===== src/rtl/led_serial_tx_pkg.sv =====
// Shared constants for the KEY-driven serial blocks: FSM state encoding and
// line levels of the start/data/stop frame (also used by the serial receiver).
package led_serial_tx_pkg;

  localparam logic [1:0] S_IDLE  = 2'd0;
  localparam logic [1:0] S_START = 2'd1;
  localparam logic [1:0] S_DATA  = 2'd2;
  localparam logic [1:0] S_STOP  = 2'd3;

  localparam logic IDLE_LEVEL  = 1'b1;
  localparam logic START_LEVEL = 1'b0;
  localparam logic STOP_LEVEL  = 1'b1;

endpackage


===== src/rtl/button_edge.sv =====
// Two-flop synchronizer for a raw KEY level plus a one-cycle pulse on the
// rising edge of the synchronized level.
module button_edge (
  input  logic clk,
  input  logic reset,
  input  logic button,
  output logic push
);

  logic r;
  logic rr;

  always_ff @(posedge clk) begin
    if (!reset) begin
      r  <= 1'b0;
      rr <= 1'b0;
    end else begin
      r  <= button;
      rr <= r;
    end
  end

  assign push = r & ~rr;

endmodule


===== src/rtl/led_serial_tx.sv =====
// Button-triggered parallel-in serial-out transmitter: captures data_in on a
// KEY press and sends start bit, DATA_W data bits and stop bit on tx_out.
module led_serial_tx
  import led_serial_tx_pkg::*;
#(
  parameter int DATA_W    = 8,
  parameter int BIT_TICKS = 50000000
) (
  input  logic              clk,
  input  logic              reset,
  input  logic              send_button,
  input  logic              lsb_first,
  input  logic [DATA_W-1:0] data_in,
  output logic              tx_out,
  output logic              busy,
  output logic              done,
  output logic [DATA_W-1:0] shift_view
);

  localparam int TW = $clog2(BIT_TICKS + 1);
  localparam int BW = $clog2(DATA_W + 1);
  localparam logic [TW-1:0] TICK_LAST = TW'(BIT_TICKS - 1);
  localparam logic [BW-1:0] BIT_LAST  = BW'(DATA_W - 1);

  logic [1:0]        state;
  logic [TW-1:0]     tick;
  logic [BW-1:0]     bit_cnt;
  logic [DATA_W-1:0] shreg;
  logic              order;
  logic              push;
  logic              tick_end;

  button_edge u_button_edge (
    .clk    (clk),
    .reset  (reset),
    .button (send_button),
    .push   (push)
  );

  assign tick_end   = (tick == TICK_LAST);
  assign shift_view = shreg;

  // tx_out is registered from the current state, so the line trails the
  // state register by one cycle; every bit still lasts BIT_TICKS cycles.
  always_ff @(posedge clk) begin
    if (!reset) begin
      state   <= S_IDLE;
      tick    <= '0;
      bit_cnt <= '0;
      shreg   <= '0;
      order   <= 1'b0;
      tx_out  <= IDLE_LEVEL;
      busy    <= 1'b0;
      done    <= 1'b0;
    end else begin
      done <= 1'b0;
      case (state)
        S_IDLE: begin
          tx_out <= IDLE_LEVEL;
          if (push) begin
            shreg   <= data_in;
            order   <= lsb_first;
            bit_cnt <= '0;
            tick    <= '0;
            busy    <= 1'b1;
            state   <= S_START;
          end
        end
        S_START: begin
          tx_out <= START_LEVEL;
          if (tick_end) begin
            tick  <= '0;
            state <= S_DATA;
          end else begin
            tick <= tick + 1'b1;
          end
        end
        S_DATA: begin
          tx_out <= order ? shreg[0] : shreg[DATA_W-1];
          if (tick_end) begin
            tick    <= '0;
            shreg   <= order ? (shreg >> 1) : (shreg << 1);
            bit_cnt <= bit_cnt + 1'b1;
            if (bit_cnt == BIT_LAST) state <= S_STOP;
          end else begin
            tick <= tick + 1'b1;
          end
        end
        S_STOP: begin
          tx_out <= STOP_LEVEL;
          if (tick_end) begin
            tick  <= '0;
            busy  <= 1'b0;
            done  <= 1'b1;
            state <= S_IDLE;
          end else begin
            tick <= tick + 1'b1;
          end
        end
        default: state <= S_IDLE;
      endcase
    end
  end

endmodule


===== config.mk =====
export PLATFORM = ihp-sg13g2
export DESIGN_NAME = led_serial_tx
export DESIGN_NICKNAME = d
export VERILOG_FILES = /design/src/rtl/led_serial_tx_pkg.sv /design/src/rtl/button_edge.sv /design/src/rtl/led_serial_tx.sv
export SDC_FILE = /design/constraint.sdc
export NUM_CORES = 1
export LEC_CHECK = 0
export ABC_AREA = 1
export BUFFER_PORTS_ARGS = -buffer_cell sg13g2_buf_4
export CAP_MARGIN = 20
export CORE_ASPECT_RATIO = 1.2
export CORE_MARGIN = 22
export CORE_UTILIZATION = 55
export DETAILED_ROUTE_END_ITERATION = 12
export GPL_TIMING_DRIVEN = 0
export PLACE_DENSITY = 0.77
export SYNTH_ARGS = -nofsm -noshare
export SYNTH_HDL_FRONTEND = slang
export SYNTH_SLANG_ARGS = --single-unit
export TNS_END_PERCENT = 10

===== constraint.sdc =====
create_clock -name clk -period 3.1 [get_ports clk]
set_input_delay 0.62 -clock clk [delete_from_list [all_inputs] [get_ports clk]]
set_output_delay 0.62 -clock clk [all_outputs]
set_load 0.01 [all_outputs]

# Word-level counts from Yosys, hierarchy flattened
# Index checks and enable logic that the tools add are counted.
# word_totals
reg_bits	46
in_bits	12
out_inout_bits	11
# op_classes
n_addsub	2
n_eq_ne	10
n_mux	22
bitwise	2
n_reduce_logical	10
# ops
op	count
$mux W26	2
$pmux W26 S2	1
$add A26 B1 Y26 const B	1
$eq A26 B26 Y1 const B	1
$mux W8	3
$pmux W8 S2	1
$mux W2	5
$ne A2 B2 Y1 const B	5
$mux W4	2
$pmux W2 S4	1
$pmux W4 S2	1
$reduce_and A3 Y1	2
$reduce_and A5 Y1	1
$add A4 B1 Y4 const B	1
$eq A2 B2 Y1 const B	2
$eq A4 B3 Y1 const B	1
$mux W1	4
$reduce_and A2 Y1	2
$reduce_bool A2 Y1	2
$pmux W1 S3	1
$reduce_or A3 Y1	1
$eq A2 B1 Y1 const B	1
$logic_not A2 Y1	1
$pmux W1 S2	1
3 further kinds	3

# Logic depth before layout (Yosys ltp)
# Gate-level depths: netlist of the first run.
# depth
depth_word	4
mapped_depth	12

# By module
# From an unflattened synthesis of the first run, not the netlist that was laid out.
# hier_totals
hier_cells	304
area_unflattened_um2	4406.8
# modules_own_cells
module	n_inst	cells_each	area_per_inst_um2	seq_area_each_um2
led_serial_tx	1	295	4248.9	2155.5
button_edge	1	9	157.9	98.0

# Worst setup path after synthesis of the first run
# OpenSTA, ideal clock, no wires.
# synth_timing
path_kind	reg-to-reg
start	register tick[0]
end	register tick[22]
t_arrival_ps	1227
required_ps	2974
slack_ps	1747
path_stages_with_launch	12
period_less_slack_ps	1353
path_cell_list	dfrbpq_1 nand2_2 nor2_2 nand3_1 nor3_2 nand3_1 nor2_2 inv_2 nor2_2 nand3_1 nand2_1 a21oi_1
# synth_via
elab_chain_cells	3
# synth_rtl
item	line_no	source
from (decl)	led_serial_tx.sv:26	logic [TW-1:0] tick;
from (signal assigned)	led_serial_tx.sv:75	tick <= tick + 1'b1;
from (signal assigned)	led_serial_tx.sv:86	tick <= tick + 1'b1;
from (signal assigned)	led_serial_tx.sv:97	tick <= tick + 1'b1;
$add A26 B1 Y26 / $eq A26 B26 Y1 (equally long branches)	n/a	
$mux W26 *	led_serial_tx.sv:71, led_serial_tx.sv:80, led_serial_tx.sv:91	
$pmux W26 S2 *	led_serial_tx.sv:57	case (state)
# Mark *: on every way between the ends. The rest lies on a longest branch, timed or not.
# A chain may end at the register's enable or synchronous reset.

# Worst setup path after layout of the first run
# layout_timing
start	register state[0]
end	register bit_cnt[2]
# layout_via
elab_chain_cells	3
# layout_rtl
item	line_no	source
from (decl)	led_serial_tx.sv:25	logic [1:0] state;
from (signal assigned)	led_serial_tx.sv:47	state <= S_IDLE;
from (signal assigned)	led_serial_tx.sv:66	state <= S_START;
from (signal assigned)	led_serial_tx.sv:73	state <= S_DATA;
$eq A2 B2 Y1 / $logic_not A2 Y1 (equally long branches)	led_serial_tx.sv:57	
$ne A2 B2 Y1 (no line) / $reduce_bool A2 Y1 (equally long branches)	n/a	
$reduce_and A3 Y1 (no line)	n/a	
to (signal assigned)	led_serial_tx.sv:83	bit_cnt <= bit_cnt + 1'b1;
to (decl)	led_serial_tx.sv:27	logic [BW-1:0] bit_cnt;
# Parallel ways exist; a longest one is shown, timed or not.

==> results of run 1 <==
==> critical path, stage by stage, from the launching register on <==
cell and delay, ns:
sg13g2_dfrbpq_1 0.22, sg13g2_nor2_1 0.32, sg13g2_inv_1 0.14, sg13g2_buf_1 0.18, sg13g2_nor2_1 0.11, sg13g2_inv_1 0.07, sg13g2_nand2_1 0.07, sg13g2_buf_1 0.12
sg13g2_buf_1 0.19, sg13g2_a21oi_1 0.10, sg13g2_nor3_1 0.11
==> flip-flops by register name (all words and copies together) (netlist names) <==
name and cells:
busy 1, tick 26, bit_cnt 4, tx_out 1, done 1, u_button_edge.r 1
u_button_edge.rr 1, shift_view 8, order 1, state 2
==> routing by layer <==
metal	part of all wire, %	up-vias	global-route usage, %	wire [um]
Metal1	-	1187	-	-
Metal2	58	946	18.9	4670
Metal3	38	72	9.09	3050
Metal4	4.9	0	0.189	394
Metal5	0	-	0	0
==> through the flow <==
| stage | instances | cell area [sq um] |
|---|---|---|
| global route | 395 | 5250 |
| detailed placement | 384 | 5110 |
| CTS | 395 | 5250 |
| floorplan | 351 | 4720 |
| finish | 395 | 5250 |
| global placement | 372 | 5020 |
==> kinds of logic after synthesis <==
kind of cell,Yosys count,synth area share (%)
AOI/OAI and AO/OA,84,18.2
xor gates and xnor gates,1,0.331
buffers and inverters,57,7.52
DFF,46,51.3
other,1,0.165
and+or+nand+nor,117,22.4
==> final timing paths <==
kind / to / depth (start not counted) / from
setup / recovery: bit_cnt[2] / 10 / state[0]
hold / removal: u_button_edge.rr / 2 / u_button_edge.r
setup reg to reg: bit_cnt[2] / 10 / state[0]
hold reg to reg: u_button_edge.rr / 2 / u_button_edge.r
==> where the power goes <==
group          switching [mW]  total, mW  internal, mW
registers              0.0231      0.887         0.863
logic                   0.216      0.320         0.103
clock network           0.132      0.240         0.109
==> cell usage in the layout (no fill, tap or decap), types with 16 or more instances in the layout <==
cell type,n
sg13g2_buf_4,30
sg13g2_nor2_1,20
sg13g2_inv_1,48
sg13g2_nand2_1,47
sg13g2_tiehi,46
sg13g2_o21ai_1,26
sg13g2_a21oi_1,42
sg13g2_nor3_1,16
sg13g2_buf_1,22
sg13g2_dfrbpq_1,46
==> layout make-up <==
type / count / area (sq um) / share of cell area (%)
timing repair buffer: 33 / 392 / 7.47
inverter: 47 / 258 / 4.91
clock buffer: 9 / 131 / 2.49
buffer: 10 / 72.6 / 1.38
sequential: 46 / 2250 / 42.9
multi-input combinational: 202 / 1800 / 34.3
tie: 46 / 334 / 6.36
clock inverter: 2 / 10.9 / 0.207
==> synth_stat cells (2+ instances only) <==
| cell | n | area, sq um |
|---|---|---|
| sg13g2_nor2_2 | 3 | 32.7 |
| sg13g2_inv_1 | 46 | 250 |
| sg13g2_and3_1 | 3 | 38.1 |
| sg13g2_nor2b_1 | 3 | 27.2 |
| sg13g2_buf_1 | 10 | 72.6 |
| sg13g2_a21oi_1 | 42 | 381 |
| sg13g2_nor3_2 | 2 | 32.7 |
| sg13g2_nand2_1 | 47 | 341 |
| sg13g2_nand2b_1 | 2 | 18.1 |
| sg13g2_nand2_2 | 2 | 21.8 |
| sg13g2_nor3_1 | 16 | 145 |
| sg13g2_nand4_1 | 3 | 32.7 |
| sg13g2_o21ai_1 | 26 | 236 |
| sg13g2_a22oi_1 | 13 | 141 |
| sg13g2_nor2_1 | 20 | 145 |
| sg13g2_nand3_1 | 13 | 118 |
| sg13g2_dfrbpq_1 | 46 | 2250 |
| sg13g2_a221oi_1 | 2 | 29.0 |
==> results.env, run 1 <==
POST_CTS.RESIZED_INSTANCES=0
NNETSFINAL=407
TIGHTEST_SLEW_NS=0.378
FLOORPLAN.INITIALDENSITY_PCT=57.3
SYN_AVG_CELL_AREA_SQ_UM=14.3
H-TREE-DEPTH=3
POST_DRT_VIA_CELL_RATIO=5.58
FLOORPLAN.CORE_AREA_SQ_MM=0.00767
HOLD_VIOL=0
GRT_START_MAX_NET_PINS=9
POST_SYNTH_INST_COUNT=306
DRTPASS1ITERATIONS=4
NUMPORTBUFFERS=21
POSTROUTEWIRELENGTH_MM=8.11
FIN_UTIL_PCT=68.5
N_TAP_CELL=0
CLK_LATENCY_WORST_SKEW_PAIR_NS=0.23
TRITONCTS_CLOCK_TREE='done'
WORST_SETUP_PATH_START_KIND='flip-flop'
MAX-CLOCK-PATH-BUFFERS=2
SYNTH_FLOP_TYPE='sg13g2_dfrbpq_1'
REGISTER_CLOCK_PIN_SLEW_ON_THE_REPORTED_WORST_SETUP_AND_HOLD_PATHS_NS=0.05
NETLIST_AREA_SQ_MM=0.00439
YS.WARNINGS.COUNT=1
CHIPHEIGHT_UM=142
CTS_SETUP_BUFFERS=0
FILL_CELLS=397
POSTLAYOUTSETUPSLACKWORST_NS=1.33
INSERTEDDIODECOUNT=0
GRT_USE_TOTAL_PCT=6.70
FINAL.MIN_CLOCK_PERIOD_NS=1.77
CTS_INSERTED_BUFFERS=9
REQUIRED_NS=3.19
POST_SYNTH_NUM_CELL_TYPES=25
TIMING_MAX_TRANSITION_VIOLATIONS_FINAL=0
WL_PER_CELL_UM=20.5
DATA_ARRIVAL_TIME_OF_THE_CRITICAL_PATH_NS=1.86
R2R_SETUP_SLACK_NS=1.33
FANOUT_VIOLATIONS=0
CTSHOLDBUFFERS=0
HOLD_WS_NS=0.266
CAP_VIOL_MAX_COUNT=0
AREA_GROWTH_PCT=19.6
POWER.DENSITY_CELL_AREA_mW_PER_MM2=276
SYNTH_SEQUENTIAL_AREA_RATIO_PCT=51.3
DRIVE_ABOVE_1_SHARE_PCT=9.87
VIA_COUNT_OF_THE_FIRST_GLOBAL_ROUTING_PASS=2183
CHIPWIDTH_UM=126
IOPINCOUNT=23
TNS_NS=0
POST-PLACE-WS_NS=1.33
GPL_WTD_CONG=0.510
CLOCKROOTBUFFER='sg13g2_buf_4'
WORSTSETUPPATHTYPE='flip-flop to flip-flop'
RELSLEWSLACK_PCT=84.9
IR_WORST_VDD_mV=1.73
OUTCOME='finished, final reports clean'
UNREPAIRED_SETUP_ENDPOINTS_AFTER_GLOBAL_ROUTING='no'
FMAXACHIEVABLE_MHz=566
GRT_OVERFLOW_TOTAL=0
WORSTPATHMAXFANOUT=8
DRT_DRC_VIOLATIONS_LEFT=0
CTS.SINK_COUNT=46
DR_TOTAL_VIAS=2205
CRIT_PATH_END_KIND='flip-flop'
NUMBER_OF_NETS_STILL_FAILING_ANTENNA_CHECKS_AFTER_ROUTING=0
NUMBER_OF_ANTENNA_VIOLATIONS_AT_THE_FIRST_CHECK_IN_GLOBAL_ROUTING=0
FP-ROW-COUNT=25
SETUP-VIOLATIONS-FINAL=0
FINAL_CYCLE_SHARE_PCT=57.0
P_LEAK_nW=170
CLASS_OF_THE_TIGHTEST_HOLD_OR_REMOVAL_CHECK='flip-flop to flip-flop'
SYNTH_SEQ_CELLS=46
TOTAL_POWER_mW=1.45
DIE-AREA_SQ_MM=0.0178
PLACE_HPWL_MM=6.44
FINALCLOCKSKEW_NS=0.00437
WIRE_LENGTH_OF_THE_FIRST_GLOBAL_ROUTING_PASS_MM=13.2
FIRST_ITER_VIOLATIONS=134
Note: power is estimated with default switching activity, not from simulation.
==> inputs of run 2 (changes only) <==
- CORE_UTILIZATION: 55 -> 53
- clock period: 3.1 -> 1.5 ns (I/O delays scaled with it)
==> run 2 against run 1 <==
Effect of this change: non-clock buffer count is 9 higher; clock power increased by 110%; flip-flop and latch count did not move; worst setup slack lost 1.3 ns; combinational power increased by 110%; sequential share of layout area down 0.95 points; critical path type unchanged; largest cell class unchanged.
==> results.env, run 2 (synthesis gave the netlist of run 1 again) <==
OUTCOME='finished, final reports clean'  # unchanged
WIRE_LENGTH_OF_THE_FIRST_GLOBAL_ROUTING_PASS_MM=12.5  # was 13.2 mm
GRT_START_MAX_NET_PINS=9  # unchanged
CAP_VIOL_MAX_COUNT=0  # unchanged
LARGEST-REGISTER='tick'  # unchanged
CPMAXSTAGEDELAYCELL='sg13g2_dfrbpq_2'  # was sg13g2_nor2_1
NUMBER_OF_ANTENNA_VIOLATIONS_AT_THE_FIRST_CHECK_IN_GLOBAL_ROUTING=0  # unchanged
DRT_DRC_VIOLATIONS_LEFT=0  # unchanged
GRT_UTIL_METAL3_PCT=8.88  # was 9.09%
NUMPORTBUFFERS=21  # unchanged
WL_PER_CELL_UM=19.8  # was 20.5 um
WORSTSETUPPATHTYPE='flip-flop to flip-flop'  # unchanged
POST_DRT_VIA_CELL_RATIO=5.57  # was 5.58
NUMBER_OF_NETS_STILL_FAILING_ANTENNA_CHECKS_AFTER_ROUTING=0  # unchanged
PLACED_AREA_SQ_MM=0.00511  # unchanged
RELSLEWSLACK_PCT=91.9  # was 84.9%
LAYOUT_COMMON_CELLS='sg13g2_inv_1 (48), sg13g2_nand2_1 (46), sg13g2_tiehi (46)'  # was sg13g2_inv_1 (48), sg13g2_nand2_1 (47), sg13g2_dfrbpq_1 (46), sg13g2_tiehi (46), sg13g2_a21oi_1 (42)
HOLD_VIOL=0  # unchanged
P_LEAK_nW=188  # was 170 nW
MAX-CLOCK-PATH-BUFFERS=2  # unchanged
GRT_OVERFLOW_TOTAL=0  # unchanged
FINAL.MIN_CLOCK_PERIOD_NS=1.43  # was 1.77 ns
N_TAP_CELL=0  # unchanged
TIMING_MAX_TRANSITION_VIOLATIONS_FINAL=0  # unchanged
POWER.NET_SWITCHING_uW=768  # was 371 uW
DIE-AREA_SQ_MM=0.0183  # was 0.0178 sq mm
SHARE_CLK_OF_TOTAL_POWER_PCT=16.3  # was 16.6%
GLOBAL_ROUTE.USAGE.METAL4_PCT=0  # was 0.189%
LARGEST_REGISTER_FFS=26  # unchanged
CRIT_PATH_CELL_TRACE='nand2_2, nor2_2, nand2_1, nor3_1, nand2_1, inv_1, nand2_2, nand2_1, buf_2, buf_4, a21oi_1, nor3_2'  # was nor2_1, inv_1, buf_1, nor2_1, inv_1, nand2_1, buf_1, buf_1, a21oi_1, nor3_1
CLASS_OF_THE_TIGHTEST_HOLD_OR_REMOVAL_CHECK='input pin to flip-flop'  # was flip-flop to flip-flop
TOTAL_POWER_mW=3.01  # was 1.45 mW
INTERNAL_POWER_mW=2.24  # was 1.08 mW
GPL_WTD_CONG=0.505  # was 0.510
POSTLAYOUTSETUPSLACKWORST_NS=0.0722  # was 1.33 ns
DATA_ARRIVAL_TIME_OF_THE_CRITICAL_PATH_NS=1.53  # was 1.86 ns
FMAXACHIEVABLE_MHz=700  # was 566 MHz
CRITICAL_PATH.TOP_DELAY_FAMILY='simple AND/OR/NAND/NOR gates'  # was buffers and inverters
WORSTPATHMAXFANOUT=8  # unchanged
COMB_POWER_SHARE_PCT=22.6  # was 22.1%
LAYOUT_COMMONEST_CELL='sg13g2_inv_1'  # unchanged
IR_WORST_VDD_mV=4.46  # was 1.73 mV
NNETSFINAL=416  # was 407
FIN_UTIL_PCT=66.4  # was 68.5%
CLOCKROOTBUFFER='sg13g2_buf_4'  # unchanged
FANOUT_VIOLATIONS=0  # unchanged
CHIPHEIGHT_UM=144  # was 142 um
H-TREE-DEPTH=3  # unchanged
WORST_SETUP_PATH_START_KIND='flip-flop'  # unchanged
FINAL_CYCLE_SHARE_PCT=95.2  # was 57.0%
CLK_LATENCY_WORST_SKEW_PAIR_NS=0.23  # about the same
POWER.DENSITY_CELL_AREA_mW_PER_MM2=559  # was 276 mW/mm^2
POSTROUTEWIRELENGTH_MM=7.99  # was 8.11 mm
UNREPAIRED_SETUP_ENDPOINTS_AFTER_GLOBAL_ROUTING='yes'  # was no
AREA_GROWTH_PCT=22.7  # was 19.6%
DR_TOTAL_VIAS=2250  # was 2,205
PWR-SHARE-SEQ_PCT=61.1  # was 61.3%
SWITCHING_SHARE_PCT=25.5  # was 25.7%
CHIPWIDTH_UM=127  # was 126 um
FP-ROW-COUNT=26  # was 25
CTS_INSERTED_BUFFERS=9  # unchanged
TIGHTEST_SLEW_NS=0.202  # was 0.378 ns
ROUTING_USAGE_ON_METAL2_PCT=17.2  # was 18.9%
IOPINCOUNT=23  # unchanged
REGISTER_CLOCK_PIN_SLEW_ON_THE_REPORTED_WORST_SETUP_AND_HOLD_PATHS_NS=0.04  # was 0.05 ns
PLACE_HPWL_MM=6.07  # was 6.44 mm
POST-PLACE-WS_NS=-0.171  # was 1.33 ns
FINAL_DESIGN_AREA_NO_FILL_SQ_MM=0.00539  # was 0.00525 sq mm
DRIVE_ABOVE_1_SHARE_PCT=14.1  # was 9.87%
FINALCLOCKSKEW_NS=0.00637  # was 0.00437 ns
CRITICAL_PATH.MAX_STAGE_DELAY_NS=0.21  # was 0.32 ns
INSERTEDDIODECOUNT=0  # unchanged
FLOORPLAN.INITIALDENSITY_PCT=54.1  # was 57.3%
TOP_USAGE_LAYER='Metal2'  # unchanged
VIA_COUNT_OF_THE_FIRST_GLOBAL_ROUTING_PASS=2140  # was 2,183
FIRST_ITER_VIOLATIONS=153  # was 134
FLOORPLAN.CORE_AREA_SQ_MM=0.00811  # was 0.00767 sq mm
CRITPATHMOSTFREQUENTCELL='sg13g2_nand2_1'  # was sg13g2_buf_1
CRIT_PATH_END_KIND='flip-flop'  # unchanged
CTSHOLDBUFFERS=0  # unchanged
DRTPASS1ITERATIONS=4  # unchanged
CTS.SINK_COUNT=46  # unchanged
WORST-PATH-BUF-INV=3  # was 5
GRT_USE_TOTAL_PCT=6.23  # was 6.70%
SETUP-VIOLATIONS-FINAL=0  # unchanged
REQUIRED_NS=1.60  # was 3.19 ns
TRITONCTS_CLOCK_TREE='done'  # unchanged
## run 2: cell count changes in the layout (fill, tap and decap cells not counted), sizes merged
cell  change
buf       +9
## run 2: worst paths after layout
check                       start          endpoint  slack, ns  cells after the start
setup / recovery          tick[1]        bit_cnt[2]       0.07                     12
hold / removal        send_button   u_button_edge.r       0.22                      3
setup reg to reg          tick[1]        bit_cnt[2]       0.07                     12
hold reg to reg   u_button_edge.r  u_button_edge.rr       0.27                      2
## run 2: what timing repair did
item                                    in CTS  in global routing
endpoints found under the setup margin      24                 23
setup buffers                                1                  8
resized for setup                            4                 14
hold endpoints to repair                     0                  0
pin swaps                                    2                  7
## run 2: tightest hold or removal path, cell delays in order
cell	delay [ns]
sg13g2_buf_4	0.06
sg13g2_nand2_1	0.03
sg13g2_inv_1	0.03
## run 2: metrics by stage
stage,hold slack (ns),std cells,setup TNS (ns)
floorplan,0.246,351,0
global placement,0.256,372,-0.771
detailed placement,0.262,384,-1.84
CTS,0.210,396,0
global route,0.194,404,-0.142
finish,0.220,404,0
## run 2: power groups by stage
stage | Combinational [mW] | Sequential, mW | Clock, mW
CTS | 0.657 | 1.83 | 0.507
finish | 0.680 | 1.84 | 0.492
detailed placement | 0.646 | 1.85 | 0
floorplan | 0.402 | 1.85 | 0
global placement | 0.601 | 1.85 | 0
global route | 0.760 | 1.84 | 0.544
## run 2: routing by layer
metal	wire length, um	up-vias
Metal1	-	1202
Metal2	4490	981
Metal3	3140	67
Metal4	361	0
Metal5	0	-
## run 2: area by class of cell
| cell class | instances | area, sq um |
|---|---|---|
| multi-input combinational | 202 | 1830 |
| inverter | 47 | 258 |
| clock inverter | 2 | 10.9 |
| sequential | 46 | 2260 |
| timing repair buffer | 42 | 484 |
| clock buffer | 9 | 131 |
| fill | 444 | 2730 |
| tie | 46 | 334 |
| buffer | 10 | 76.2 |
==> inputs of run 3 (changes only) <==
- CORE_UTILIZATION: 53 -> 55
- clock period: 1.5 -> 1.62 ns (I/O delays scaled with it)
==> run 3 against run 2 <==
Effect of this change: highest routed layer unchanged; worst setup slack gained 0.0076 ns; critical path depth down 1; fmax decreased by 7.3%; sequential share of layout area increased by 0.51 points; power fell by 7.5%; clock skew fell by 0.0016 ns; combinational power down 7.6%; largest power group unchanged; critical path type unchanged; die area down 2.5%.
==> results.env, run 3 (synthesis gave the netlist of run 1 again) <==
OUTCOME='finished, final reports clean'  # unchanged
CRITICAL_PATH.TOP_DELAY_FAMILY='simple AND/OR/NAND/NOR gates'  # unchanged
DRTPASS1ITERATIONS=4  # unchanged
DRT_DRC_VIOLATIONS_LEFT=0  # unchanged
DIE-AREA_SQ_MM=0.0178  # was 0.0183 sq mm
IR_WORST_VDD_mV=3.05  # was 4.46 mV
DATA_ARRIVAL_TIME_OF_THE_CRITICAL_PATH_NS=1.65  # was 1.53 ns
VIA_COUNT_OF_THE_FIRST_GLOBAL_ROUTING_PASS=2183  # was 2,140
NUMBER_OF_ANTENNA_VIOLATIONS_AT_THE_FIRST_CHECK_IN_GLOBAL_ROUTING=0  # unchanged
CHIPHEIGHT_UM=142  # was 144 um
CLASS_OF_THE_TIGHTEST_HOLD_OR_REMOVAL_CHECK='input pin to flip-flop'  # unchanged
CTSHOLDBUFFERS=0  # unchanged
CLK_LATENCY_WORST_SKEW_PAIR_NS=0.23  # about the same
FINAL_DESIGN_AREA_NO_FILL_SQ_MM=0.00530  # was 0.00539 sq mm
P_LEAK_nW=168  # was 188 nW
TNS_NS=0  # unchanged
POST_DRT_VIA_CELL_RATIO=5.69  # was 5.57
REGISTER_CLOCK_PIN_SLEW_ON_THE_REPORTED_WORST_SETUP_AND_HOLD_PATHS_NS=0.04  # about the same
GRT_OVERFLOW_TOTAL=0  # unchanged
DRIVE_ABOVE_1_SHARE_PCT=11.5  # was 14.1%
METAL4_WIRELENGTH_UM=541  # was 361 um
CTS_INSERTED_BUFFERS=9  # unchanged
NNETSFINAL=411  # was 416
FIRST_ITER_VIOLATIONS=131  # was 153
FANOUT_VIOLATIONS=0  # unchanged
FINALCLOCKSKEW_NS=0.00479  # was 0.00637 ns
WORST-PATH-BUF-INV=1  # was 3
DR_TOTAL_VIAS=2270  # was 2,250
CRIT_PATH_END_KIND='flip-flop'  # unchanged
CHIPWIDTH_UM=126  # was 127 um
WORST_SETUP_PATH_START_KIND='flip-flop'  # unchanged
WORSTPATHMAXFANOUT=5  # was 8
GPL_WTD_CONG=0.510  # was 0.505
INSERTEDDIODECOUNT=0  # unchanged
CRIT_PATH_CELL_TRACE='nand2_2, nor2_2, nand3_1, nor3_2, nand3_1, nor2_2, inv_2, nor2_2, nand3_1, nand2_1, a21oi_1'  # was nand2_2, nor2_2, nand2_1, nor3_1, nand2_1, inv_1, nand2_2, nand2_1, buf_2, buf_4, a21oi_1, nor3_2
FIN_UTIL_PCT=69.2  # was 66.4%
POST-PLACE-WS_NS=-0.148  # was -0.171 ns
CAP_VIOL_MAX_COUNT=0  # unchanged
PLACE_HPWL_MM=6.44  # was 6.07 mm
TRITONCTS_CLOCK_TREE='done'  # unchanged
POWER.DENSITY_CELL_AREA_mW_PER_MM2=525  # was 559 mW/mm^2
NUMBER_OF_NETS_STILL_FAILING_ANTENNA_CHECKS_AFTER_ROUTING=0  # unchanged
CRITICAL_PATH.MAX_STAGE_DELAY_NS=0.23  # was 0.21 ns
FINAL.MIN_CLOCK_PERIOD_NS=1.54  # was 1.43 ns
WL_METAL3_MM=3.08  # was 3.14 mm
POSTLAYOUTSETUPSLACKWORST_NS=0.0798  # was 0.0722 ns
LARGEST_REGISTER_FFS=26  # unchanged
GRT_USE_TOTAL_PCT=6.71  # was 6.23%
WL_PER_CELL_UM=20.6  # was 19.8 um
CLOCKROOTBUFFER='sg13g2_buf_4'  # unchanged
HOLD_VIOL=0  # unchanged
FINAL_CYCLE_SHARE_PCT=95.1  # was 95.2%
LAYOUT_COMMONEST_CELL='sg13g2_inv_1'  # unchanged
GRT_START_MAX_NET_PINS=9  # unchanged
CTS.SINK_COUNT=46  # unchanged
WIRE_LENGTH_OF_THE_FIRST_GLOBAL_ROUTING_PASS_MM=13.2  # was 12.5 mm
N_TAP_CELL=0  # unchanged
IOPINCOUNT=23  # unchanged
FLOORPLAN.INITIALDENSITY_PCT=57.3  # was 54.1%
SETUP-VIOLATIONS-FINAL=0  # unchanged
REQUIRED_NS=1.73  # was 1.60 ns
LAYOUT_COMMON_CELLS='sg13g2_inv_1 (48), sg13g2_dfrbpq_1 (46), sg13g2_tiehi (46)'  # was sg13g2_inv_1 (48), sg13g2_nand2_1 (46), sg13g2_tiehi (46)
WORSTSETUPPATHTYPE='flip-flop to flip-flop'  # unchanged
TIGHTEST_SLEW_NS=0.333  # was 0.202 ns
MAX-CLOCK-PATH-BUFFERS=2  # unchanged
TIMING_MAX_TRANSITION_VIOLATIONS_FINAL=0  # unchanged
CPMAXSTAGEDELAYCELL='sg13g2_dfrbpq_1'  # was sg13g2_dfrbpq_2
FMAXACHIEVABLE_MHz=649  # was 700 MHz
AREA_GROWTH_PCT=20.8  # was 22.7%
FP-ROW-COUNT=25  # was 26
NUMPORTBUFFERS=21  # unchanged
RELSLEWSLACK_PCT=86.7  # was 91.9%
H-TREE-DEPTH=3  # unchanged
PLACED_AREA_SQ_MM=0.00511  # unchanged
LARGEST-REGISTER='tick'  # unchanged
WL_METAL2_MM=4.59  # was 4.49 mm
FLOORPLAN.CORE_AREA_SQ_MM=0.00767  # was 0.00811 sq mm
UNREPAIRED_SETUP_ENDPOINTS_AFTER_GLOBAL_ROUTING='yes'  # unchanged
POSTROUTEWIRELENGTH_MM=8.21  # was 7.99 mm
==> run 3: cell types whose count changed in the layout (fill, tap and decap cells not counted), sizes merged <==
cell  before  now
buf       61   56
==> run 3: worst register-to-register path, stage by stage, from the launching register on <==
cell	delay, ns
sg13g2_dfrbpq_1	0.23
sg13g2_nand2_2	0.08
sg13g2_nor2_2	0.11
sg13g2_nand3_1	0.13
sg13g2_nor3_2	0.17
sg13g2_nand3_1	0.19
sg13g2_nor2_2	0.14
sg13g2_inv_2	0.06
sg13g2_nor2_2	0.09
sg13g2_nand3_1	0.11
sg13g2_nand2_1	0.05
sg13g2_a21oi_1	0.06
==> run 3: cell type report <==
class                           instances  area [sq um]
Clock buffer                            9           131
Buffer                                 10          72.6
Multi-Input combinational cell        202          1810
Tie cell                               46           334
Timing Repair Buffer                   37           432
Sequential cell                        46          2250
Fill cell                             393          2360
Clock inverter                          2          10.9
Inverter                               47           258
==> run 3: worst paths after layout <==
check,start,to,slack [ns],depth (start not counted)
max reg2reg,tick[0],tick[22],0.08,11
max,tick[0],tick[22],0.08,11
min,send_button,u_button_edge.r,0.24,3
min reg2reg,u_button_edge.r,u_button_edge.rr,0.27,2
==> run 3: per-stage QoR <==
step                      hold slack [ns]  total power [mW]  instances
after floorplan                     0.246              2.09        351
after global placement              0.259              2.27        372
after detailed placement            0.257              2.33        384
after CTS                           0.228              2.79        395
after global routing                0.209              2.92        399
final                               0.240              2.79        399
==> run 3: timing repair <==
item,in CTS,in global routing
setup buffers,0,4
gates resized for setup,2,6
endpoints found under the hold margin,0,0
setup endpoints to repair,17,21
pin swaps,1,3
==> run 3: per-layer routing <==
layer	global-route usage, %	up-vias	part of all wire, %
Metal5	0	-	0
Metal4	0.108	0	6.6
Metal3	9.09	97	38
Metal2	19.0	975	56
Metal1	-	1198	-
==> run 3: report_power, final <==
group,internal (mW),switching [mW]
Sequential,1.65,0.0453
Combinational,0.205,0.423
Clock,0.208,0.252
